The PDK used here is ASAP7 with modified .lib files: the timing, capacitance and power values were changed, while the .lef, .gds and wire RC files are unchanged. All results below are for the modified .lib, and differ from what the original PDK gives.

--- src/rtl/bcd_pkg.sv ---
// Shared definitions for the BCD digital-tube feeder: FSM encoding, iteration
// count, overflow display pattern, default operand limit and byte-merge helper.
package bcd_pkg;

  typedef enum logic [1:0] {
    IDLE  = 2'd0,
    CONV  = 2'd1,
    WRITE = 2'd2
  } state_t;

  localparam int unsigned ITER            = 32;
  localparam logic [31:0] OVF_PATTERN     = 32'hEEEE_EEEE;
  localparam logic [31:0] MAX_VAL_DEFAULT = 32'd99_999_999;

  function automatic logic [31:0] byte_merge(input logic [31:0] old_val,
                                             input logic [31:0] new_val,
                                             input logic [3:0]  be);
    logic [31:0] r;
    r = old_val;
    for (int unsigned i = 0; i < 4; i++) begin
      if (be[i]) r[8*i +: 8] = new_val[8*i +: 8];
    end
    return r;
  endfunction

endpackage

--- src/rtl/bcd_dabble_step.sv ---
// One double-dabble iteration: add 3 to every BCD nibble >= 5, then shift left
// taking one new binary bit in at the LSB.
module bcd_dabble_step
  import bcd_pkg::*;
(
  input  logic [31:0] acc,
  input  logic        bit_in,
  output logic [31:0] acc_next
);

  logic [31:0] adj;

  always_comb begin
    adj = acc;
    for (int unsigned i = 0; i < 8; i++) begin
      if (acc[4*i +: 4] >= 4'd5) adj[4*i +: 4] = acc[4*i +: 4] + 4'd3;
    end
    acc_next = (adj << 1) | {31'b0, bit_in};
  end

endmodule

--- src/rtl/bcd_tube_feeder.sv ---
// CPU-visible binary-to-BCD converter that feeds an 8-digit tube register:
// a VALUE write launches a 32-step conversion, then one write to the tube.
module bcd_tube_feeder
  import bcd_pkg::*;
#(
  parameter logic        DT_ADDR = 1'b0,
  parameter logic [31:0] MAX_VAL = MAX_VAL_DEFAULT
) (
  input  logic        clk,
  input  logic        reset,
  input  logic        cpu_addr,
  input  logic [3:0]  cpu_byteen,
  input  logic [31:0] cpu_din,
  output logic [31:0] cpu_dout,
  output logic        dt_addr,
  output logic [3:0]  dt_byteen,
  output logic [31:0] dt_din
);

  localparam logic [4:0] LAST_STEP = 5'(ITER - 1);

  state_t      state, state_n;
  logic [31:0] operand, operand_n;
  logic [31:0] shadow, shadow_n;
  logic [31:0] acc, acc_n;
  logic [4:0]  cnt, cnt_n;
  logic        ovf, ovf_n;
  logic [31:0] dt_din_n;
  logic [31:0] merged;
  logic [31:0] step_out;
  logic        value_wr;
  logic        busy;

  bcd_dabble_step u_step (
    .acc      (acc),
    .bit_in   (shadow[31]),
    .acc_next (step_out)
  );

  assign value_wr = (|cpu_byteen) && !cpu_addr;
  assign merged   = byte_merge(operand, cpu_din, cpu_byteen);
  assign busy     = (state != IDLE);
  assign dt_addr  = DT_ADDR;
  assign cpu_dout = cpu_addr ? {30'b0, ovf, busy} : operand;
  // A VALUE write landing in the WRITE cycle supersedes this result, so suppress it.
  assign dt_byteen = (state == WRITE && !value_wr) ? 4'hF : 4'h0;

  always_comb begin
    state_n   = state;
    operand_n = operand;
    shadow_n  = shadow;
    acc_n     = acc;
    cnt_n     = cnt;
    ovf_n     = ovf;
    dt_din_n  = dt_din;
    if (value_wr) begin
      state_n   = CONV;
      operand_n = merged;
      shadow_n  = merged;
      acc_n     = '0;
      cnt_n     = '0;
      ovf_n     = (merged > MAX_VAL);
    end else begin
      case (state)
        IDLE: ;
        CONV: begin
          acc_n    = step_out;
          shadow_n = {shadow[30:0], 1'b0};
          cnt_n    = cnt + 5'd1;
          if (cnt == LAST_STEP) begin
            state_n  = WRITE;
            dt_din_n = ovf ? OVF_PATTERN : step_out;
          end
        end
        WRITE:   state_n = IDLE;
        default: state_n = IDLE;
      endcase
    end
  end

  always_ff @(posedge clk) begin
    if (reset) begin
      state   <= IDLE;
      operand <= '0;
      shadow  <= '0;
      acc     <= '0;
      cnt     <= '0;
      ovf     <= 1'b0;
      dt_din  <= '0;
    end else begin
      state   <= state_n;
      operand <= operand_n;
      shadow  <= shadow_n;
      acc     <= acc_n;
      cnt     <= cnt_n;
      ovf     <= ovf_n;
      dt_din  <= dt_din_n;
    end
  end

endmodule

--- config.mk ---
export PLATFORM = asap7
export DESIGN_NAME = bcd_tube_feeder
export DESIGN_NICKNAME = d
export VERILOG_FILES = /design/src/rtl/bcd_pkg.sv /design/src/rtl/bcd_dabble_step.sv /design/src/rtl/bcd_tube_feeder.sv
export SDC_FILE = /design/constraint.sdc
export NUM_CORES = 1
export LEC_CHECK = 0
export ABC_AREA = 1
export ABC_CLOCK_PERIOD_IN_PS = 1160
export BUFFER_PORTS_ARGS = -buffer_cell BUFx2_ASAP7_75t_R
export CAP_MARGIN = 20
export CORE_MARGIN = 1
export CORE_UTILIZATION = 55
export CORNER = WC
export CTS_CLUSTER_DIAMETER = 10
export DETAILED_ROUTE_END_ITERATION = 8
export PLACE_DENSITY = 0.83
export SLEW_MARGIN = 20
export SYNTH_ARGS = -nofsm -noshare
export SYNTH_HDL_FRONTEND = slang
export SYNTH_SLANG_ARGS = --single-unit
export TNS_END_PERCENT = 5
export WC_NLDM_LIB_FILES = /design/modified/asap7sc7p5t_AO_RVT_SS_nldm_211120.lib /design/modified/asap7sc7p5t_INVBUF_RVT_SS_nldm_220122.lib /design/modified/asap7sc7p5t_OA_RVT_SS_nldm_211120.lib /design/modified/asap7sc7p5t_SIMPLE_RVT_SS_nldm_211120.lib /design/modified/asap7sc7p5t_SEQ_RVT_SS_nldm_220123.lib
--- constraint.sdc ---
# times in ps, capacitances in fF
create_clock -name clk -period 1160 [get_ports clk]
set_input_delay 232 -clock clk [delete_from_list [all_inputs] [get_ports clk]]
set_output_delay 232 -clock clk [all_outputs]
set_load 2 [all_outputs]
--- asap7_excerpts/config.mk ---
# Some lines of asap7/config.mk
# The design's config.mk overrides what is set with ?=.
export DONT_USE_CELLS          = *x1p*_ASAP7* *xp*_ASAP7*
export DONT_USE_CELLS          += SDF* ICG*
export IO_PLACER_H             ?= M4
export IO_PLACER_V             ?= M5
export MIN_ROUTING_LAYER       ?= M2
export MIN_CLK_ROUTING_LAYER   ?= M4
export MAX_ROUTING_LAYER       ?= M7
--- asap7_excerpts/tech.lef ---
# Some lines of asap7/lef/asap7_tech_1x_201209.lef
LAYER M2
  TYPE ROUTING ;
  DIRECTION HORIZONTAL ;
  WIDTH 0.018 ;
  PITCH 0.045 0.036 ;
END M2
LAYER M3
  TYPE ROUTING ;
  DIRECTION VERTICAL ;
  PITCH 0.036 ;
  WIDTH 0.018 ;
END M3
LAYER M4
  TYPE ROUTING ;
  DIRECTION HORIZONTAL ;
  PITCH 0.048 ;
  WIDTH 0.024 ;
END M4
LAYER M5
  TYPE ROUTING ;
  DIRECTION VERTICAL ;
  PITCH 0.048 ;
  WIDTH 0.024 ;
END M5
LAYER M6
  TYPE ROUTING ;
  DIRECTION HORIZONTAL ;
  PITCH 0.064 ;
  WIDTH 0.032 ;
END M6
LAYER M7
  TYPE ROUTING ;
  DIRECTION VERTICAL ;
  PITCH 0.064 ;
  WIDTH 0.032 ;
  TYPE ROUTING ;
  DIRECTION VERTICAL ;
END M7
# Some lines of asap7/lef/asap7sc7p5t_28_R_1x_220121a.lef
SITE asap7sc7p5t
  CLASS CORE ;
  SIZE 0.054 BY 0.270 ;
END asap7sc7p5t
--- asap7_excerpts/setRC.tcl ---
# Some lines of asap7/setRC.tcl
# kohm/um and fF/um, for estimates until the routed wires are extracted.
set_layer_rc -layer M2 -resistance 4.62311E-02 -capacitance 1.84542E-01
set_layer_rc -layer M3 -resistance 3.63251E-02 -capacitance 1.53955E-01
set_layer_rc -layer M4 -resistance 2.03083E-02 -capacitance 1.89434E-01
set_layer_rc -layer M5 -resistance 1.93005E-02 -capacitance 1.71593E-01
set_layer_rc -layer M6 -resistance 1.18619E-02 -capacitance 1.76146E-01
set_layer_rc -layer M7 -resistance 1.25311E-02 -capacitance 1.47030E-01
set_wire_rc -signal -resistance 3.23151E-02 -capacitance 1.73323E-01
set_wire_rc -clock -resistance 5.13971E-02 -capacitance 1.44549E-01
--- asap7_excerpts/modified/cells.lib ---
/* modified .lib (not the original values) */
/* Excerpt of the modified library that the flow read. Cells: for some kinds of gate, the type with
   the most instances after synthesis of run 1. Some cells of the worst setup path after layout of
   run 1 are included. Some of that path's arcs have their delay table, with only the index points
   near the path's slews and loads. Further tables are examples, with their first few index points
   only. All files have the units and conditions of the first. Everything else is left out. */
/* /design/modified/asap7sc7p5t_AO_RVT_SS_nldm_211120.lib (modified) */
library (asap7sc7p5t_AO_RVT_SS_nldm_211120) {
  delay_model : table_lookup;
  capacitive_load_unit (1,ff);
  leakage_power_unit : "1pW";
  time_unit : "1ps";
  voltage_unit : "1V";
  nom_voltage : 0.63;
  lu_table_template (delay_template_7x7_x1) {
    variable_1 : input_net_transition;
    variable_2 : total_output_net_capacitance;
  }
  cell (AO21x1_ASAP7_75t_R) {
    area : 0.08748;
    leakage_power () {
      value : 2951.8;
    }
    pin (Y) {
      direction : output;
      function : "(A1 * A2) + (B)";
      timing () {
        related_pin : "A1";
        timing_sense : positive_unate;
        timing_type : combinational;
        cell_rise (delay_template_7x7_x1) {
          index_1 ("5, 10, 20");
          index_2 ("0.72, 1.44, 2.88");
          values ( \
            "30.1724, 36.5929, 48.4219", \
            "31.7164, 38.1407, 49.968", \
            "34.7027, 41.0851, 52.9163" \
          );
        }
      }
    }
    pin (A1) {
      direction : input;
      capacitance : 0.545376;
      rise_capacitance : 0.545376;
      fall_capacitance : 0.537484;
    }
    pin (A2) {
      direction : input;
      capacitance : 0.559947;
      rise_capacitance : 0.559695;
      fall_capacitance : 0.559947;
    }
    pin (B) {
      direction : input;
      capacitance : 0.560889;
      rise_capacitance : 0.556861;
      fall_capacitance : 0.560889;
    }
  }
}
/* /design/modified/asap7sc7p5t_INVBUF_RVT_SS_nldm_220122.lib (modified) */
library (asap7sc7p5t_INVBUF_RVT_SS_nldm_211120) {
  lu_table_template (delay_template_7x7_x1) {
    variable_1 : input_net_transition;
    variable_2 : total_output_net_capacitance;
  }
  cell (BUFx2_ASAP7_75t_R) {
    area : 0.0729;
    leakage_power () {
      value : 2564.82;
    }
    pin (Y) {
      direction : output;
      function : "A";
      timing () {
        related_pin : "A";
        timing_sense : positive_unate;
        timing_type : combinational;
        cell_rise (delay_template_7x7_x1) {
          index_1 ("40, 80");
          index_2 ("1.44, 2.88");
          values ( \
            "65.6966, 75.1727", \
            "83.9394, 93.6823" \
          );
        }
        cell_fall (delay_template_7x7_x1) {
          index_1 ("5, 10, 20");
          index_2 ("1.44, 2.88");
          values ( \
            "49.5655, 57.8838", \
            "52.5225, 60.8142", \
            "58.9955, 67.3165" \
          );
        }
      }
    }
    pin (A) {
      direction : input;
      capacitance : 0.420395;
      rise_capacitance : 0.420395;
      fall_capacitance : 0.420291;
    }
  }
  cell (INVx1_ASAP7_75t_R) {
    area : 0.04374;
    leakage_power () {
      value : 1131.45;
    }
    pin (Y) {
      direction : output;
      function : "!A";
      timing () {
        related_pin : "A";
        timing_sense : negative_unate;
        timing_type : combinational;
        cell_rise (delay_template_7x7_x1) {
          index_1 ("5, 10");
          index_2 ("0.72, 1.44, 2.88");
          values ( \
            "18.0836, 26.6144, 43.4592", \
            "21.304, 29.8937, 46.7578" \
          );
        }
      }
    }
    pin (A) {
      direction : input;
      capacitance : 0.457225;
      rise_capacitance : 0.457225;
      fall_capacitance : 0.456708;
    }
  }
}
/* /design/modified/asap7sc7p5t_OA_RVT_SS_nldm_211120.lib (modified) */
library (asap7sc7p5t_OA_RVT_SS_nldm_211120) {
  lu_table_template (delay_template_7x7_x1) {
    variable_1 : input_net_transition;
    variable_2 : total_output_net_capacitance;
  }
  power_lut_template (power_template_7x7_x1) {
    variable_1 : input_transition_time;
    variable_2 : total_output_net_capacitance;
  }
  cell (OA21x2_ASAP7_75t_R) {
    area : 0.10206;
    leakage_power () {
      value : 3943.17;
    }
    pin (Y) {
      direction : output;
      function : "(A1 * B) + (A2 * B)";
      timing () {
        related_pin : "A1";
        timing_sense : positive_unate;
        timing_type : combinational;
        cell_rise (delay_template_7x7_x1) {
          index_1 ("5, 10");
          index_2 ("1.44, 2.88");
          values ( \
            "36.8407, 43.9194", \
            "38.7086, 45.7971" \
          );
        }
      }
      internal_power () {
        related_pin : "B";
        when : "(!A1 * A2)";
        rise_power (power_template_7x7_x1) {
          index_1 ("5, 10");
          index_2 ("1.44, 2.88, 5.76");
          values ( \
            "0.173444, 0.181063, 0.188162", \
            "0.171017, 0.178368, 0.185589" \
          );
        }
      }
    }
    pin (A1) {
      direction : input;
      capacitance : 0.564306;
      rise_capacitance : 0.559164;
      fall_capacitance : 0.564306;
    }
    pin (A2) {
      direction : input;
      capacitance : 0.597216;
      rise_capacitance : 0.597216;
      fall_capacitance : 0.59636;
    }
    pin (B) {
      direction : input;
      capacitance : 0.584769;
      rise_capacitance : 0.584769;
      fall_capacitance : 0.578102;
    }
  }
}
/* /design/modified/asap7sc7p5t_SIMPLE_RVT_SS_nldm_211120.lib (modified) */
library (asap7sc7p5t_SIMPLE_RVT_SS_nldm_211120) {
  lu_table_template (delay_template_7x7_x1) {
    variable_1 : input_net_transition;
    variable_2 : total_output_net_capacitance;
  }
  power_lut_template (power_template_7x7_x1) {
    variable_1 : input_transition_time;
    variable_2 : total_output_net_capacitance;
  }
  cell (AND3x1_ASAP7_75t_R) {
    area : 0.08748;
    leakage_power () {
      value : 1658.58;
    }
    pin (Y) {
      direction : output;
      function : "(A * B * C)";
      timing () {
        related_pin : "A";
        timing_sense : positive_unate;
        timing_type : combinational;
        cell_rise (delay_template_7x7_x1) {
          index_1 ("80, 160");
          index_2 ("1.44, 2.88");
          values ( \
            "67.5733, 79.9876", \
            "83.0411, 95.6984" \
          );
        }
      }
    }
    pin (A) {
      direction : input;
      capacitance : 0.537695;
      rise_capacitance : 0.536105;
      fall_capacitance : 0.537695;
    }
    pin (B) {
      direction : input;
      capacitance : 0.50091;
      rise_capacitance : 0.50091;
      fall_capacitance : 0.491944;
    }
    pin (C) {
      direction : input;
      capacitance : 0.500136;
      rise_capacitance : 0.500136;
      fall_capacitance : 0.489437;
    }
  }
  cell (NAND2x1_ASAP7_75t_R) {
    area : 0.08748;
    leakage_power () {
      value : 1764.43;
    }
    pin (Y) {
      direction : output;
      function : "(!A) + (!B)";
    }
    pin (A) {
      direction : input;
      capacitance : 0.906401;
      rise_capacitance : 0.906401;
      fall_capacitance : 0.874572;
    }
    pin (B) {
      direction : input;
      capacitance : 0.905955;
      rise_capacitance : 0.905865;
      fall_capacitance : 0.905955;
    }
  }
  cell (NAND2x2_ASAP7_75t_R) {
    area : 0.1458;
    pin (Y) {
      direction : output;
      function : "(!A) + (!B)";
      timing () {
        related_pin : "B";
        timing_sense : negative_unate;
        timing_type : combinational;
        cell_rise (delay_template_7x7_x1) {
          index_1 ("80, 160, 320");
          index_2 ("2.88, 5.76, 11.52, 23.04");
          values ( \
            "52.9323, 70.814, 97.9205, 147.237", \
            "71.4905, 96.0859, 133.246, 188.483", \
            "96.6718, 130.194, 180.95, 257.374" \
          );
        }
      }
    }
    pin (A) {
      direction : input;
      capacitance : 1.7554;
      rise_capacitance : 1.7554;
      fall_capacitance : 1.69572;
    }
    pin (B) {
      direction : input;
      capacitance : 1.87273;
      rise_capacitance : 1.87273;
      fall_capacitance : 1.87047;
    }
  }
  cell (NOR2x1_ASAP7_75t_R) {
    area : 0.08748;
    leakage_power () {
      value : 2732.11;
    }
    pin (Y) {
      direction : output;
      function : "(!A * !B)";
      timing () {
        related_pin : "A";
        timing_sense : negative_unate;
        timing_type : combinational;
        cell_rise (delay_template_7x7_x1) {
          index_1 ("5, 10");
          index_2 ("0.72, 1.44");
          values ( \
            "22.1721, 29.5657", \
            "24.7671, 32.2156" \
          );
        }
      }
      internal_power () {
        related_pin : "B";
        rise_power (power_template_7x7_x1) {
          index_1 ("5, 10, 20");
          index_2 ("0.72, 1.44");
          values ( \
            "0.204132, 0.207103", \
            "0.198659, 0.202222", \
            "0.194243, 0.197142" \
          );
        }
      }
    }
    pin (A) {
      direction : input;
      capacitance : 0.73336;
      rise_capacitance : 0.712212;
      fall_capacitance : 0.73336;
    }
    pin (B) {
      direction : input;
      capacitance : 0.74541;
      rise_capacitance : 0.74541;
      fall_capacitance : 0.744066;
    }
  }
  cell (OR3x1_ASAP7_75t_R) {
    area : 0.08748;
    leakage_power () {
      value : 2199.18;
    }
    pin (Y) {
      direction : output;
      function : "(A) + (B) + (C)";
    }
    pin (A) {
      direction : input;
      capacitance : 0.472294;
      rise_capacitance : 0.472294;
      fall_capacitance : 0.471658;
    }
    pin (B) {
      direction : input;
      capacitance : 0.439377;
      rise_capacitance : 0.433706;
      fall_capacitance : 0.439377;
    }
    pin (C) {
      direction : input;
      capacitance : 0.439825;
      rise_capacitance : 0.432141;
      fall_capacitance : 0.439825;
    }
  }
  cell (OR4x1_ASAP7_75t_R) {
    area : 0.10206;
    pin (Y) {
      direction : output;
      function : "(A) + (B) + (C) + (D)";
      timing () {
        related_pin : "C";
        timing_sense : positive_unate;
        timing_type : combinational;
        cell_fall (delay_template_7x7_x1) {
          index_1 ("20, 40");
          index_2 ("2.88, 5.76");
          values ( \
            "86.372, 105.601", \
            "90.3558, 109.567" \
          );
        }
      }
    }
    pin (A) {
      direction : input;
      capacitance : 0.47643;
      rise_capacitance : 0.47643;
      fall_capacitance : 0.474006;
    }
    pin (B) {
      direction : input;
      capacitance : 0.438497;
      rise_capacitance : 0.432994;
      fall_capacitance : 0.438497;
    }
    pin (C) {
      direction : input;
      capacitance : 0.435034;
      rise_capacitance : 0.428234;
      fall_capacitance : 0.435034;
    }
    pin (D) {
      direction : input;
      capacitance : 0.451454;
      rise_capacitance : 0.44315;
      fall_capacitance : 0.451454;
    }
  }
  cell (TIELOx1_ASAP7_75t_R) {
    area : 0.04374;
    leakage_power () {
      value : 2.12721;
    }
    pin (L) {
      direction : output;
      function : "0";
    }
  }
  cell (XOR2x2_ASAP7_75t_R) {
    area : 0.16038;
    leakage_power () {
      value : 6155.16;
    }
    pin (Y) {
      direction : output;
      function : "(A * !B) + (!A * B)";
      timing () {
        related_pin : "A";
        timing_sense : positive_unate;
        timing_type : combinational;
        when : "!B";
        cell_rise (delay_template_7x7_x1) {
          index_1 ("5, 10");
          index_2 ("1.44, 2.88");
          values ( \
            "36.2842, 42.9908", \
            "37.8841, 44.5763" \
          );
        }
      }
    }
    pin (A) {
      direction : input;
      capacitance : 0.643914;
      rise_capacitance : 0.595465;
      fall_capacitance : 0.643914;
    }
    pin (B) {
      direction : input;
      capacitance : 0.684879;
      rise_capacitance : 0.684879;
      fall_capacitance : 0.678796;
    }
  }
}
/* /design/modified/asap7sc7p5t_SEQ_RVT_SS_nldm_220123.lib (modified) */
library (asap7sc7p5t_SEQ_RVT_SS_nldm_220123) {
  lu_table_template (delay_template_7x7) {
    variable_1 : input_net_transition;
    variable_2 : total_output_net_capacitance;
  }
  power_lut_template (passive_power_template_7x1) {
    variable_1 : input_transition_time;
  }
  cell (DFFHQNx1_ASAP7_75t_R) {
    area : 0.2916;
    leakage_power () {
      value : 3116.76;
    }
    pin (QN) {
      direction : output;
      function : "IQN";
      timing () {
        related_pin : "CLK";
        timing_sense : non_unate;
        timing_type : rising_edge;
        cell_rise (delay_template_7x7) {
          index_1 ("5, 10");
          index_2 ("0.72, 1.44");
          values ( \
            "74.405, 82.6575", \
            "76.3565, 84.6034" \
          );
        }
      }
    }
    pin (CLK) {
      direction : input;
      capacitance : 0.366243;
      rise_capacitance : 0.366185;
      fall_capacitance : 0.366243;
      internal_power () {
        when : "(!D * !QN)";
        fall_power (passive_power_template_7x1) {
          index_1 ("5, 10");
          values ( \
            "0.306885, 0.305455" \
          );
        }
      }
    }
    pin (D) {
      direction : input;
      capacitance : 0.430275;
      rise_capacitance : 0.430275;
      fall_capacitance : 0.425299;
    }
    ff (IQN,IQNN) {
      clocked_on : "CLK";
      next_state : "!D";
    }
  }
}
Results with the modified .lib:
# Cells and area after synthesis of run 1, for the excerpt's cell types
# synth_cells_by_type
cell_type	count	area_um2
DFFHQNx1	136	39.658
INVx1	123	5.380
OA21x2	79	8.063
NOR2x1	78	6.823
AO21x1	61	5.336
NAND2x1	52	4.549
BUFx2	31	2.260
AND3x1	22	1.925
OR3x1	19	1.662
XOR2x2	15	2.406
OR4x1	2	0.204
NAND2x2	1	0.146
TIELOx1	1	0.044
types not in the excerpt (19)	216	25.602
all cells	836	104.057

# Slew, load and delay along the final worst setup path of run 1
# Loads are pin plus wire capacitance. Wire resistance can move a delay away from a plain table lookup.
# layout_launch
kind	input to output
port_arrival_ps	232.0
# layout_arcs
cell_type	pins	edge_in_out	wire_delay_in_ps	input_slew_ps	fanout	load_fF	arc_delay_ps
BUFx2	A to Y	fall to fall	0.0	0.1	2	2.08	50.2
OR4x1	C to Y	fall to fall	0.5	32.7	5	5.55	106.0
NAND2x2	B to Y	fall to rise	1.3	84.0	13	10.62	94.7
AND3x1	A to Y	rise to rise	2.0	129.2	4	2.48	85.9
BUFx2	A to Y	rise to rise	0.6	55.7	1	2.18	77.7
# layout_capture
t_arrival_ps	651.1
t_required_ps	928.0
path_slack_ps	276.9

Results with the modified .lib:
==> results of run 1 <==
==> registers in the layout (all words and copies together) (netlist names) <==
name and flops:
acc 32, dt_din 32, operand 32, shadow 32, cnt 5, state 2
ovf 1
==> metrics by stage <==
stage	util	setup WS, ps	power (uW)
final	0.633	277	216
after detailed placement	0.600	253	114
after global placement	0.600	264	113
after CTS	0.633	272	216
after floorplan	-	219	109
after global routing	0.633	258	222
==> placed cells by master (no fill, tap or decap), types with 22 or more instances in the layout <==
cell / netlist / routed
DFFHQNx1: 136 / 136
AND3x1: 22 / 22
AO21x1: 61 / 61
OAI21x1: 48 / 48
BUFx2: 31 / 105
AOI21x1: 58 / 58
OA21x2: 79 / 79
NAND2x1: 52 / 52
INVx1: 123 / 122
NOR2x1: 78 / 78
==> power breakdown <==
part / switching [uW] / internal (uW) / total [uW]
logic: 16.5 / 12.9 / 31.3
registers: 2.20 / 76.6 / 79.1
clock network: 37.9 / 67.3 / 105
total: 56.6 / 157 / 216
==> layout make-up <==
class | instances | area, sq um | share of cell area
multi-input cells | 517 | 53.6 | 0.457
flip-flops and latches | 136 | 39.7 | 0.338
repair buffers | 120 | 9.39 | 0.0801
clock buffers | 27 | 5.63 | 0.0480
inverters | 125 | 5.58 | 0.0476
well taps | 100 | 2.92 | 0.0249
clock inverters | 5 | 0.452 | 0.00386
tie cells | 1 | 0.0437 | 0.000373
==> worst max-delay path, delay by kind of cell <==
kind	cells	cell delay, ps
buf+inv	2	128
simple gates	3	287
==> metal layers <==
| metal | part of all wire | GRT usage |
|---|---|---|
| M2 | 0.38 | 0.212 |
| M3 | 0.49 | 0.195 |
| M4 | 0.082 | 0.0284 |
| M5 | 0.039 | 0.0300 |
| M6 | 0 | 0 |
| M7 | 0 | 0 |
==> worst max path at each step <==
stage / slack (ps) / cells after the start / end
floorplan: 219 / 6 / dt_byteen[1]
global placement: 264 / 7 / dt_din[30]
detailed placement: 253 / 7 / dt_din[9]
CTS: 272 / 5 / dt_byteen[3]
global route: 258 / 5 / dt_byteen[3]
finish: 277 / 5 / dt_byteen[3]
==> logic make-up after synthesis <==
family	count (synthesis)	synth area share
other cells	1	0.000420
buf+inv	182	0.104
xor+xnor	15	0.0231
simple gates	222	0.200
compound gates	280	0.292
flops	136	0.381
==> flow_metrics.tcl, run 1 <==
set metrics [dict create \
    status "complete, no violations" \
    final_net_count 957 \
    path_clk_slew_ps 42 \
    grt_max_degree 53 \
    gp_congestion 0.556 \
    worstSetupStartpointType "input pin" \
    grt_pass1_wl_mm 3.10 \
    clock_latency_ps 229 \
    fin_tns_setup_ps 0 \
    design_area_sq_um 117 \
    grt_pass1_vias 6735 \
    async_flop_share 0 \
    crit_slowest_cell "OR4x1" \
    fill_cells 977 \
    crit_start "cpu_byteen[1]" \
    worstPathRequired_ps 928 \
    area_growth_pct 12.7 \
    timing.rr.start "state[1]" \
    ant_nets 0 \
    ir_worst_vdd_mv 0.655 \
    firstDrtPassIters 3 \
    finalHoldViolations 0 \
    cts_tree "built" \
    reg2reg_to "dt_din[31]" \
    synth_top_cells_by_area "DFFHQNx1 (38%), OA21x2 (7.7%), NOR2x1 (6.6%), AOI21x1 (6.5%), OAI21x1 (5.4%)" \
    post_cts_resized 0 \
    hold_slack_ps 103 \
    initialDrtViolationCount 142 \
    synth_area_per_cell_sq_um 0.124 \
    routedWlPerCell_um 1.82 \
    power.density_mw_per_mm2 1840 \
    clockRootBuffer "BUFx4" \
    cp_common_cell "BUFx2" \
    dr_wl_m4_um 155 \
    syn_nets 875 \
    fin_crit_sh 0.761 \
    die_h_um 15.8 \
    num_vias 7054 \
    core.rowCount 50 \
    yosys.area.top_type "DFFHQNx1" \
    hp-class "in2reg" \
    final_cells 1031 \
    cts_max_path_buffers 2 \
    clock_skew_ps 14.8 \
    routed_wl_mm 1.88 \
    maxSlewViolCount 0 \
    p_leak_uw 2.33 \
    viasPerCell 6.84 \
    rsz0062_at_grt "no" \
    m3WireLength_um 930 \
    cts_hold_buf 0 \
    cts_inserted_buffers 17 \
    max_stage_delay_ps 106 \
    portBuffers 106 \
    drv_cap 0 \
    cts.sinks 136 \
    die-width_um 15.8 \
    drc_errors 0 \
    critical_path_class "in2out" \
    yosysUniqueCellTypes 32 \
    syn-cell-area_sq_um 104 \
    cp_cell_sequence "BUFx2 -> OR4x1 -> NAND2x2 -> AND3x1 -> BUFx2" \
    ys_ff_latch 136 \
    ys_seq_area_frac 0.381 \
    grt_overflow 0 \
    r2r_cells 8 \
    period_needed_ps 883 \
    n_antenna_cell 0 \
    yosysMostFrequentCell "DFFHQNx1" \
    synth_ff_type "DFFHQNx1" \
    whs_path_depth 2 \
    synth_cells 836 \
    place_inst 999 \
    grt_usage 0.0957 \
    placed_area_sq_um 111 \
    worst_pin_slew_ps 241 \
    ios 108 \
    layout-drive-gt1-share 0.330 \
    initial_utilization 0.562 \
    die_area_sq_um 248 \
    dp_hpwl_mm 1.34 \
    yosysWarningCount 1 \
    worstPathMaxFanout 13 \
    hp-start "reset" \
    worst_setup_path_end_kind "output port" \
    fmax_ghz 1.13 \
    m2_length_um 721 \
    synth_top_area_frac 0.381 \
    finalSetupViolations 0 \
    htree_levels 4 \
    ff2ff_setup_slack_ps 321 \
    crit_arrival_ps 651 \
    hold_end "shadow[15]" \
    synth_commonest_cells "DFFHQNx1 (136), INVx1 (123), OA21x2 (79), NOR2x1 (78), AO21x1 (61)" \
    maxSlewHeadroom 0.246 \
    fp.coreArea_sq_um 185 \
    cts_setup_buffers 0 \
]
No activity file was read; power rests on OpenSTA's default activity.
==> run 2: changes to the inputs <==
--- a/config.mk
+++ b/config.mk
@@ -6,7 +6,7 @@
 export NUM_CORES = 1
 export LEC_CHECK = 0
 export ABC_AREA = 1
-export ABC_CLOCK_PERIOD_IN_PS = 1160
+export ABC_CLOCK_PERIOD_IN_PS = 815
 export BUFFER_PORTS_ARGS = -buffer_cell BUFx2_ASAP7_75t_R
 export CAP_MARGIN = 20
 export CORE_MARGIN = 1
==> constraint.sdc (replaced) <==
# times in ps, capacitances in fF
create_clock -name clk -period 815 [get_ports clk]
set_input_delay 163 -clock clk [delete_from_list [all_inputs] [get_ports clk]]
set_output_delay 163 -clock clk [all_outputs]
set_load 2 [all_outputs]
Results with the modified .lib:
==> run 2 against run 1 <==
Die area unchanged. Combinational power grew 41%. Clock-buffer cell count shrank 3. Utilization increased by 0.10 points. Global-route usage decreased by 0.19 points. Clock skew increased by 0.29 ps. Worst hold slack lost 46 ps. Clock power up 30%. Largest cell class unchanged. Largest power group unchanged.
==> flow_metrics.tcl, run 2 (synthesized netlist as in run 1, its figures left out) <==
set metrics [dict create \
    clockPowerShare 0.466 \
    ir_worst_vdd_mv 1.05 \
    drc_errors 0 \
    portBuffers 106 \
    layout_common_cells "DFFHQNx1 (136), INVx1 (122), BUFx2 (106)" \
    die_area_sq_um 248 \
    timing.rr.start "state[1]" \
    cts_inserted_buffers 17 \
    grt_max_degree 42 \
    initialDrtViolationCount 136 \
    design_area_sq_um 117 \
    crit_start "ovf" \
    p_comb_frac 0.150 \
    n_antenna_cell 0 \
    grt_pass1_vias 6739 \
    maxSlewViolCount 0 \
    placed_area_sq_um 112 \
    fin_crit_sh 0.926 \
    worstPathRequired_ps 652 \
    post_cts_resized 0 \
    power.density_mw_per_mm2 2500 \
    worstSetupStartpointType "register" \
    max_stage_delay_ps 127 \
    maxSlewHeadroom 0.330 \
    reg2reg_to "dt_din[13]" \
    period_needed_ps 755 \
    layout_commonest_cell "DFFHQNx1" \
    crit_arrival_ps 592 \
    worst_pin_slew_ps 214 \
    cts_setup_buffers 0 \
    core.rowCount 50 \
    path_clk_slew_ps 42 \
    final_net_count 966 \
    hold_slack_ps 57.5 \
    clock_latency_ps 226 \
    clockRootBuffer "BUFx4" \
    ant_nets 0 \
    dp_hpwl_mm 1.38 \
    finalSetupViolations 0 \
    routed_wl_mm 1.86 \
    hp-class "in2reg" \
    internal_power_uw 210 \
    ios 108 \
    cts_tree "built" \
    clock_skew_ps 15.0 \
    critical_path_class "reg2out" \
    layout-drive-gt1-share 0.336 \
    finalHoldViolations 0 \
    die-width_um 15.8 \
    fp.coreArea_sq_um 185 \
    cp_cell_sequence "INVx1 -> AO21x1 -> BUFx2" \
    status "complete, no violations" \
    htree_levels 4 \
    cts.sinks 136 \
    fmax_ghz 1.32 \
    rsz0062_at_grt "no" \
    drv_cap 0 \
    cts_max_path_buffers 2 \
    power_switching_uw 80.9 \
    fin_tns_setup_ps 0 \
    cp-endpoint "cpu_dout[1]" \
    die_h_um 15.8 \
    final_cells 1040 \
    routedWlPerCell_um 1.79 \
    crit_slowest_cell "INVx1" \
    num_vias 7134 \
    p_sw_frac 0.276 \
    firstDrtPassIters 2 \
    initial_utilization 0.562 \
    viasPerCell 6.86 \
    ff2ff_setup_slack_ps 170 \
    gp_congestion 0.553 \
    grt_overflow 0 \
    worstPathMaxFanout 9 \
    p_leak_uw 2.34 \
    area_growth_pct 12.8 \
    fill_cells 949 \
    grt_usage 0.0938 \
    place_inst 1007 \
    grt_pass1_wl_mm 3.07 \
    r2r_cells 8 \
    worst_setup_path_end_kind "output port" \
    seqPwrFrac 0.383 \
]
[run 2: layout make-up]
class                   instances  area [sq um]  share of cell area
multi-input cells             517          53.6               0.456
flip-flops and latches        136          39.7               0.338
repair buffers                129          10.2              0.0870
inverters                     125          5.58              0.0476
clock buffers                  24          4.78              0.0407
well taps                     100          2.92              0.0248
clock inverters                 8         0.656             0.00559
tie cells                       1        0.0437            0.000373
[run 2: metal layers]
metal / track usage / wire (um) / share of wire
M7: 0 / 0 / 0
M6: 0 / 0 / 0
M5: 0.0261 / 66 / 0.035
M4: 0.0292 / 174 / 0.093
M3: 0.191 / 917 / 0.49
M2: 0.209 / 704 / 0.38
[run 2: power by group through the flow]
stage / clock network (uW) / registers, uW / logic, uW
3_5_place_dp: 0 / 117 / 44.1
4_1_cts: 137 / 113 / 44.2
5_1_grt: 143 / 113 / 46.4
3_3_place_gp: 0 / 117 / 43.8
6_report: 137 / 112 / 44.2
2_1_floorplan: 0 / 117 / 38.2
[run 2: worst max-delay path: cells and delay by family (launching register included)]
kind | cells | cell delay [ps]
buffers and inverters | 2 | 192
AO/OA/AOI/OAI | 1 | 67
flip-flops | 1 | 106
[run 2: repair_timing]
| action | CTS | global route |
|---|---|---|
| hold buffers | 0 | 1 |
| endpoints found under the hold margin | 0 | 7 |
| setup endpoints to repair | 0 | 0 |
[run 2: worst min path at each step]
stage | cells after the start | slack [ps] | endpoint | startpoint
3_3_place_gp | 2 | 110 | shadow[25] | shadow[25]
2_1_floorplan | 2 | 108 | shadow[13] | shadow[13]
6_report | 3 | 57 | shadow[22] | reset
5_1_grt | 3 | 45 | shadow[22] | reset
4_1_cts | 2 | 1 | shadow[22] | reset
3_5_place_dp | 2 | 111 | shadow[26] | shadow[26]
[run 2: stage by stage]
stage | util | setup slack (ps) | total power [uW]
final | 0.634 | 60.1 | 294
after global routing | 0.634 | 25.7 | 302
after CTS | 0.634 | 46.4 | 294
after detailed placement | 0.604 | 62.9 | 161
after global placement | 0.604 | 73.8 | 161
after floorplan | - | 11.7 | 155
==> run 3: changes to the inputs <==
--- a/config.mk
+++ b/config.mk
@@ -6,7 +6,7 @@
 export NUM_CORES = 1
 export LEC_CHECK = 0
 export ABC_AREA = 1
-export ABC_CLOCK_PERIOD_IN_PS = 815
+export ABC_CLOCK_PERIOD_IN_PS = 880
 export BUFFER_PORTS_ARGS = -buffer_cell BUFx2_ASAP7_75t_R
 export CAP_MARGIN = 20
 export CORE_MARGIN = 1
==> constraint.sdc (replaced) <==
# times in ps, capacitances in fF
create_clock -name clk -period 880 [get_ports clk]
set_input_delay 176 -clock clk [delete_from_list [all_inputs] [get_ports clk]]
set_output_delay 176 -clock clk [all_outputs]
set_load 2 [all_outputs]
Results with the modified .lib:
==> run 3 against run 2 <==
Clock power is 8% higher. Worst hold slack worse by 30 ps. Flip-flop and latch count stayed put. Largest power group unchanged. Clock skew is 0.28 ps lower. Global-route usage is 0.22 points higher. Via count is 0.48% lower. Utilization is 0.58 points higher. Critical endpoint unchanged.
==> flow_metrics.tcl, run 3 (synthesized netlist as in run 1, its figures left out) <==
set metrics [dict create \
    status "complete, no violations" \
    ios 108 \
    worstPathRequired_ps 704 \
    clock_skew_ps 14.8 \
    core.rowCount 50 \
    initial_utilization 0.562 \
    htree_levels 4 \
    layout_commonest_cell "DFFHQNx1" \
    grt_usage 0.0960 \
    grt_pass1_vias 6734 \
    dp_slack_ps 75.2 \
    clock_latency_ps 226 \
    final_cells 1037 \
    dp_hpwl_mm 1.35 \
    portBuffers 106 \
    routed_wl_mm 1.89 \
    hp-class "in2reg" \
    crit_start "ovf" \
    critical_path_class "reg2out" \
    finalSetupViolations 0 \
    cts_hold_buf 0 \
    clockRootBuffer "BUFx4" \
    die-width_um 15.8 \
    grt_overflow 0 \
    fin_crit_sh 0.875 \
    place_inst 1005 \
    viasPerCell 6.85 \
    drc_errors 0 \
    final_net_count 963 \
    n_antenna_cell 0 \
    crit_arrival_ps 594 \
    post_cts_resized 0 \
    maxSlewViolCount 0 \
    grt_max_degree 34 \
    fin_ws_ps 110 \
    cts_setup_buffers 0 \
    fill_cells 949 \
    dr_wl_m4_um 151 \
    fp.coreArea_sq_um 185 \
    m2_length_um 742 \
    maxSlewHeadroom 0.253 \
    worst_setup_path_end_kind "output port" \
    multi_input_comb_area_sq_um 53.6 \
    power.density_mw_per_mm2 2480 \
    m3WireLength_um 929 \
    gp_congestion 0.557 \
    hp-start "reset" \
    grt_pass1_wl_mm 3.12 \
    layout_common_cells "DFFHQNx1 (136), INVx1 (122), BUFx2 (105)" \
    p_leak_uw 2.38 \
    cts_tree "built" \
    routedWlPerCell_um 1.82 \
    timing.rr.start "state[1]" \
    num_vias 7100 \
    path_clk_slew_ps 41 \
    power_uw 294 \
    ff_latch_area_sq_um 39.7 \
    ir_worst_vdd_mv 0.979 \
    die_h_um 15.8 \
    fin_tns_setup_ps 0 \
    worstPathMaxFanout 9 \
    rsz0062_at_grt "no" \
    hold_slack_ps 27.9 \
    worstSetupStartpointType "register" \
    layout-drive-gt1-share 0.334 \
    initialDrtViolationCount 115 \
    fmax_ghz 1.30 \
    cts_inserted_buffers 17 \
    cts_max_path_buffers 2 \
    worst_pin_slew_ps 239 \
    firstDrtPassIters 3 \
    ant_nets 0 \
    period_needed_ps 770 \
    cts.sinks 136 \
    drv_cap 0 \
    finalHoldViolations 0 \
    area_growth_pct 13.9 \
    die_area_sq_um 248 \
]
==> run 3: worst max-delay path, cell delays in order, from the launching register on <==
cell and delay (ps):
DFFHQNx1 104, INVx1 127, AO21x1 70, BUFx2 68
==> run 3: final timing paths <==
kind	slack [ps]	cells after the start	endpoint
min reg2reg	103	2	dt_din[0]
min	28	2	shadow[20]
max	110	3	cpu_dout[1]
max reg2reg	230	8	dt_din[17]
==> run 3: metrics by stage <==
step | cell area, sq um | util
floorplan | 104 | -
global placement | 112 | 0.604
detailed placement | 112 | 0.604
CTS | 118 | 0.640
global route | 118 | 0.640
finish | 118 | 0.640
==> run 3: layout make-up <==
class,count,area share
well taps,100,0.0246
inverters,125,0.0471
flip-flops and latches,136,0.335
clock buffers,28,0.0527
tie cells,1,0.000369
repair buffers,126,0.0858
multi-input cells,517,0.452
clock inverters,4,0.00283
==> run 3: report_power, final <==
part           switching, uW  leakage (uW)  internal (uW)  total (uW)
combinational           22.0          1.84           17.4        41.2
sequential              2.93         0.348            101         104
clock                   50.0         0.186           98.3         148
==> run 3: layer usage <==
layer / GRT usage / part of all wire
M6: 0 / 0
M4: 0.0295 / 0.080
M3: 0.192 / 0.49
M7: 0 / 0
M5: 0.0272 / 0.035
M2: 0.218 / 0.39
